`src/rtl/rs_issue_queue_if.sv`:
```
// Entry/writeback types shared by the reservation station and its neighbours,
// plus the dispatch/wakeup/issue bundle seen by the issue queue.
package ooop_types;
  typedef struct packed {
    logic        valid;
    logic [5:0]  rob_idx;
    logic [7:0]  opcode;
    logic [5:0]  prd;
    logic        rd_used;
    logic [5:0]  prs1;
    logic        rs1_used;
    logic        prs1_ready;
    logic [5:0]  prs2;
    logic        rs2_used;
    logic        prs2_ready;
    logic [31:0] imm;
  } rs_entry_t;

  typedef struct packed {
    logic       valid;
    logic       rd_used;
    logic [5:0] prd;
  } wb_pkt_t;
endpackage

interface rs_issue_queue_if #(
  parameter int DEPTH = 8,
  parameter int N_WB  = 3
);
  localparam int CW = $clog2(DEPTH + 1);

  logic                           in_valid;
  logic                           in_ready;
  ooop_types::rs_entry_t          in_entry;
  ooop_types::wb_pkt_t [N_WB-1:0] wb_bus;
  logic                           issue_valid;
  logic                           issue_ready;
  ooop_types::rs_entry_t          issue_entry;
  logic [CW-1:0]                  count;

  modport master (
    output in_valid, in_entry, wb_bus, issue_ready,
    input  in_ready, issue_valid, issue_entry, count
  );

  modport slave (
    input  in_valid, in_entry, wb_bus, issue_ready,
    output in_ready, issue_valid, issue_entry, count
  );
endinterface

```
`src/rtl/rs_issue_queue.sv`:
```
// Collapsing reservation station: slot 0 is oldest; oldest ready entry is offered combinationally
// from state; wakeup lands at the next edge; dispatch is gated by the registered count only.
module rs_issue_queue #(
  parameter int DEPTH = 8,
  parameter int N_WB  = 3
) (
  input logic             clk,
  input logic             reset,
  input logic             flush,
  rs_issue_queue_if.slave q
);
  import ooop_types::*;

  localparam int CW = $clog2(DEPTH + 1);
  localparam int IW = $clog2(DEPTH);

  rs_entry_t        slots     [DEPTH];
  rs_entry_t        slots_up  [DEPTH];
  rs_entry_t        slots_nxt [DEPTH];
  rs_entry_t        disp_entry;
  logic [CW-1:0]    count;
  logic [CW-1:0]    count_nxt;
  logic [CW-1:0]    cnt_after;
  logic [DEPTH-1:0] rdy;
  logic [IW-1:0]    sel;
  logic             issue_fire;
  logic             disp_fire;

  // Only valid entries absorb wakeups; flags are sticky while resident.
  function automatic rs_entry_t wake(input rs_entry_t e, input wb_pkt_t [N_WB-1:0] wb);
    rs_entry_t r;
    r = e;
    for (int k = 0; k < N_WB; k++) begin
      if (e.valid && wb[k].valid && wb[k].rd_used) begin
        if (wb[k].prd == e.prs1) r.prs1_ready = 1'b1;
        if (wb[k].prd == e.prs2) r.prs2_ready = 1'b1;
      end
    end
    return r;
  endfunction

  always_comb begin
    rdy = '0;
    sel = '0;
    for (int i = 0; i < DEPTH; i++) begin
      rdy[i] = slots[i].valid
             && (!slots[i].rs1_used || slots[i].prs1_ready)
             && (!slots[i].rs2_used || slots[i].prs2_ready);
    end
    for (int i = DEPTH - 1; i >= 0; i--) begin
      if (rdy[i]) sel = IW'(i);
    end
  end

  assign q.in_ready    = (count < CW'(DEPTH));
  assign q.count       = count;
  assign q.issue_valid = |rdy;
  assign q.issue_entry = q.issue_valid ? slots[sel] : '0;
  assign issue_fire    = q.issue_valid && q.issue_ready;
  assign disp_fire     = q.in_valid && q.in_ready;

  always_comb begin
    for (int i = 0; i < DEPTH - 1; i++) slots_up[i] = slots[i + 1];
    slots_up[DEPTH - 1] = '0;

    disp_entry       = q.in_entry;
    disp_entry.valid = 1'b1;

    cnt_after = count - CW'(issue_fire);
    count_nxt = cnt_after + CW'(disp_fire);

    // Slots at or above the issued one collapse down; the newcomer goes just past the survivors.
    for (int i = 0; i < DEPTH; i++) begin
      slots_nxt[i] = wake((issue_fire && i >= int'(sel)) ? slots_up[i] : slots[i], q.wb_bus);
      if (disp_fire && i == int'(cnt_after)) slots_nxt[i] = wake(disp_entry, q.wb_bus);
    end
  end

  always_ff @(posedge clk) begin
    if (reset || flush) begin
      for (int i = 0; i < DEPTH; i++) slots[i] <= '0;
      count <= '0;
    end else begin
      for (int i = 0; i < DEPTH; i++) slots[i] <= slots_nxt[i];
      count <= count_nxt;
    end
  end
endmodule

```
`src/flat_wrapper.sv`:
```
// flat-port wrapper written by rule: the top's interface ports become plain ports
module rs_issue_queue_flat import ooop_types::*;
#(
  parameter int DEPTH = 8,
  parameter int N_WB  = 3
)
  (clk, reset, flush, q_in_valid, q_in_entry, q_wb_bus, q_issue_ready, q_in_ready, q_issue_valid, q_issue_entry, q_count);
  rs_issue_queue_if #(.DEPTH(DEPTH), .N_WB(N_WB)) q_i ();
  input logic clk;
  input logic reset;
  input logic flush;
  input wire logic [$bits(q_i.in_valid)-1:0] q_in_valid;
  input wire logic [$bits(q_i.in_entry)-1:0] q_in_entry;
  input wire logic [$bits(q_i.wb_bus)-1:0] q_wb_bus;
  input wire logic [$bits(q_i.issue_ready)-1:0] q_issue_ready;
  output wire logic [$bits(q_i.in_ready)-1:0] q_in_ready;
  output wire logic [$bits(q_i.issue_valid)-1:0] q_issue_valid;
  output wire logic [$bits(q_i.issue_entry)-1:0] q_issue_entry;
  output wire logic [$bits(q_i.count)-1:0] q_count;
  assign q_i.in_valid = q_in_valid;
  assign q_i.in_entry = q_in_entry;
  assign q_i.wb_bus = q_wb_bus;
  assign q_i.issue_ready = q_issue_ready;
  assign q_in_ready = q_i.in_ready;
  assign q_issue_valid = q_i.issue_valid;
  assign q_issue_entry = q_i.issue_entry;
  assign q_count = q_i.count;
  rs_issue_queue #(.DEPTH(DEPTH), .N_WB(N_WB)) u_core (.clk(clk), .reset(reset), .flush(flush), .q(q_i));
endmodule
```
`config.mk`:
```
export PLATFORM = ihp-sg13g2
export DESIGN_NAME = rs_issue_queue_flat
export DESIGN_NICKNAME = d
export VERILOG_FILES = /design/src/rtl/rs_issue_queue_if.sv /design/src/rtl/rs_issue_queue.sv /design/src/flat_wrapper.sv
export SDC_FILE = /design/constraint.sdc
export NUM_CORES = 2
export LEC_CHECK = 0
export ABC_AREA = 1
export ABC_CLOCK_PERIOD_IN_PS = 2200
export BUFFER_PORTS_ARGS = -buffer_cell sg13g2_buf_2
export CAP_MARGIN = 20
export CORE_UTILIZATION = 63
export DETAILED_ROUTE_END_ITERATION = 7
export PLACE_DENSITY_LB_ADDON = 0.15
export SETUP_SLACK_MARGIN = 0.3
export SYNTH_ARGS = -nofsm -noshare
export SYNTH_HDL_FRONTEND = slang
export SYNTH_SLANG_ARGS = --single-unit
```
`constraint.sdc`:
```
create_clock -name clk -period 2.2 [get_ports clk]
set_input_delay 0.11 -clock clk [delete_from_list [all_inputs] [get_ports clk]]
set_output_delay 0.11 -clock clk [all_outputs]
set_load 0.02 [all_outputs]
```
==> Flow_metrics.wiki <==
{| class="wikitable"
! Metric !! Value
|-
| Run status || finished, violations left
|-
| Violated checks || max-fanout violations, negative setup slack
|-
| Dominant cell type by count on the critical path || buf_1
|-
| Standard-cell row count || 89
|-
| Path category of the worst min-delay check || in2reg
|-
| Number of unique standard cell types used by synthesis || 35
|-
| Ports || 175
|-
| Type of the worst setup path || reg2reg
|-
| Core Region || 114000 sq um
|-
| Number of remaining DRC errors || 0
|-
| Utilization after layout || 84.3%
|-
| Insertion delay to the later sink of the worst-skew pair || 350 ps
|-
| Global router's overall resource usage || 18.7%
|-
| Setup slack after layout || -528 ps
|-
| Filler Cells Inserted || 3754
|-
| Pins over their fanout limit || 1
|-
| Depth of the worst register-to-register path || 32
|-
| Count of inserted antenna diode cells || 0
|-
| Detailed Place HPWL || 154 mm
|-
| Tap cell instance count || 0
|-
| Max Clock Skew || 13.4 ps
|-
| TritonCTS sink count || 564
|-
| Worst ir drop on vdd || 17900 uV
|-
| Die Outline Area || 139000 sq um
|-
| Final critical path time including I/O delays and setup || 2730 ps
|-
| Pwr dens || 675 nW/um^2
|-
| Highest metal layer with signal wires || Metal5
|-
| Routed length on Metal2 || 98.7 mm
|-
| Initial antenna violation count || 0
|-
| Wire length of the first global-routing pass || 304 mm
|-
| Pin count of the biggest net entering global routing || 17
|-
| Mean number of vias per cell || 7.02
|-
| Number of buffers on the longest clock path || 3
|-
| Number of input and output port buffers inserted || 173
|-
| Largest fanout on the critical path || 2
|-
| Starting utilization of the core area || 63.4%
|-
| Last weighted congestion value of the routability-driven placer || 0.589
|-
| Seq. cell area || 27700 sq um
|-
| Number of placed instances with taps included || 6531
|-
| Leakage Power || 2060 nW
|-
| Gate Count Post-Synth || 5502
|-
| Share of the cycle needed by the critical path after routing || 124%
|-
| Syn. warnings || 1
|-
| Number of nets with antenna violations after routing || 0
|-
| Final cell count without fillers || 6951
|-
| Most frequent standard cell in the layout excluding fill and tap cells || o21ai_1
|-
| WP data required || 2420 ps
|-
| Combined area of all synthesized cells || 72000 sq um
|-
| Setup repair after global routing missed its margin || yes
|-
| Number of maximum-capacitance violations || 0
|-
| Metal3 WL || 96.0 mm
|-
| Total wirelength of the detailed-routed design || 238 mm
|-
| Element type at the critical path end || flop
|-
| Clock slew at reported path FFs || 30 ps
|-
| Largest stage delay on the critical path || 200 ps
|-
| Detailed-route via count || 48800
|-
| Clock root buffer || buf_16
|-
| Worst max-slew margin expressed relative to the limit || 77.0%
|-
| Share of cells above drive strength 1 || 17.3%
|-
| Clock tree from TritonCTS || done
|-
| Post-layout nets || 7042
|-
| Worst reg2reg setup slack || -530 ps
|-
| Horiz. Die Dim || 373 microns
|-
| Critical path origin || u_core.slots[2][40]$_SDFF_PP0_
|-
| Worst slew pin tran || 576 ps
|-
| Residual overflow from global routing || 0
|-
| Startpoint type of the worst setup path || flop
|-
| First-pass iteration count of the detailed router || 6
|-
| Commonest cells after routing, fill and taps aside || 818 x o21ai_1, 760 x a21oi_1, 682 x buf_1
|-
| Final hold vios || 0
|-
| Routed wl Metal4 || 40.9 mm
|-
| Initial DRC count || 5849
|-
| Syn Area/Cell || 13.1 sq um
|-
| Last element of the critical path || u_core.slots[2][40]$_SDFF_PP0_
|-
| Fraction of the yosys area taken by sequential cells || 38.4%
|-
| Seq cells post-synth || 564
|-
| Number of clock buffers inserted by TritonCTS || 88
|-
| Final-report max-slew violation count || 0
|-
| Combined area of the multi-input logic cells || 36500 sq um
|-
| Overall die height || 373 microns
|-
| Signal arrival time at the worst endpoint || 2950 ps
|-
| Syn-to-layout area delta || 32.9%
|-
| Number of global-route vias before repair || 41300
|-
| Final setup violation count || 444
|-
| Average wire per cell in the routed design || 34.2 microns
|-
| Slowest cell on the critical path || dfrbpq_2
|-
| End of the worst register-to-register path || u_core.slots[2][40]$_SDFF_PP0_
|-
| Achievable clock frequency || 367 MHz
|-
| Reg-to-reg critical path startpoint || u_core.slots[2][40]$_SDFF_PP0_
|-
| H-tree levels || 4
|}
-- worst min path at each step --
| stage | cells after the start | end | slack, ps | from |
|---|---|---|---|---|
| 6_report | 3 | u_core.slots[5][39]$_SDFF_PP0_ | 70 | q_in_entry[39] |
| 5_1_grt | 3 | u_core.slots[7][36]$_SDFF_PP0_ | 9 | q_in_entry[36] |
| 4_1_cts | 3 | u_core.slots[1][41]$_SDFFE_PP0P_ | 4 | q_in_entry[41] |
| 3_5_place_dp | 2 | u_core.slots[3][13]$_SDFFE_PP0P_ | 300 | u_core.slots[3][13]$_SDFFE_PP0P_ |
| 3_3_place_gp | 2 | u_core.slots[3][54]$_SDFFE_PP0P_ | 300 | u_core.slots[3][54]$_SDFFE_PP0P_ |
| 2_1_floorplan | 2 | u_core.q.count[0]$_SDFF_PP0_ | 250 | q_in_valid |
-- cells in the mapped netlist --
cell	n	area share, %
a21oi_1	904	11
o21ai_1	818	10
nand2_1	573	5.8
dfrbpq_1	564	38
inv_1	467	3.5
nor2_1	397	4.0
buf_1	380	3.8
nand3_1	215	2.7
nor3_1	204	2.6
xnor2_1	151	3.0
a21o_1	121	2.1
buf_2	97	1.2
buf_4	81	1.6
a22oi_1	80	1.2
a221oi_1	70	1.4
buf_8	70	2.3
nand2b_1	63	0.79
nand2_2	50	0.76
or2_1	50	0.63
nand4_1	29	0.44
nor2b_1	26	0.33
nor4_1	20	0.30
inv_2	18	0.18
nor2_2	18	0.27
xor2_1	11	0.22
inv_4	6	0.091
a21oi_2	5	0.10
nor2b_2	4	0.071
buf_16	3	0.19
and2_1	2	0.025
and4_1	1	0.020
inv_8	1	0.025
nand2b_2	1	0.020
nor3_2	1	0.023
tiehi	1	0.010
-- repair_timing --
| action | 4_1_cts | 5_1_grt |
|---|---|---|
| pin swaps | 111 | 249 |
| hold endpoints to repair | 241 | 3 |
| endpoints found under the setup margin | 604 | 631 |
| resized for setup | 440 | 686 |
| hold buffers | 55 | 2 |
| setup buffers | 66 | 199 |
-- power breakdown --
part / switching, mW / total, mW / internal [mW]
combinational: 20.7 / 38.2 / 17.5
sequential: 0.592 / 16.5 / 15.9
clock: 3.47 / 9.88 / 6.41
total: 24.7 / 64.6 / 39.8
-- worst max-delay path: cells and delay by family (launching register included) --
kind	cells	cell delay (ps)
buf+inv	27	1990
simple gates	4	250
flops	1	200
compound gates	1	160
-- sequential cells by signal (all words and copies together), names as in the netlist --
register / flops
u_core.slots: 560
u_core.q.count: 4
-- per-stage QoR --
| stage | cell area [sq um] | hold slack, ps | worst slack (ps) | TNS (ps) | power, mW |
|---|---|---|---|---|---|
| floorplan | 76000 | 248 | 304 | 0 | 32.5 |
| global placement | 79400 | 297 | -26.7 | -62.2 | 41.0 |
| detailed placement | 79500 | 301 | -82.9 | -1870 | 41.5 |
| CTS | 88300 | 4.11 | 43.4 | 0 | 55.4 |
| global route | 95700 | 9.36 | -576 | -82090 | 66.5 |
| finish | 95700 | 69.5 | -528 | -38180 | 64.6 |
-- cell families after synthesis --
group	Yosys count	synth area share (%)
AO/OA/AOI/OAI	1998	26.6
AND/OR/NAND/NOR	1654	18.7
buffers and inverters	1123	13.0
flip-flops	564	38.4
XOR/XNOR	162	3.27
other	1	0.0101
-- metal layers --
metal / GRT usage, % / up-vias
Metal1: - / 21200
Metal2: 44.1 / 22200
Metal3: 29.0 / 5096
Metal4: 2.83 / 279
Metal5: 0.309 / -
-- final cells by class --
cell class,instances,share of cell area [%]
multi-input cells,3814,38.1
flip-flops and latches,564,28.9
repair buffers,1419,21.0
clock buffers,97,4.60
tie cells,564,4.28
inverters,492,3.04
clock inverters,1,0.0114
(Power assumes the default switching activity.)
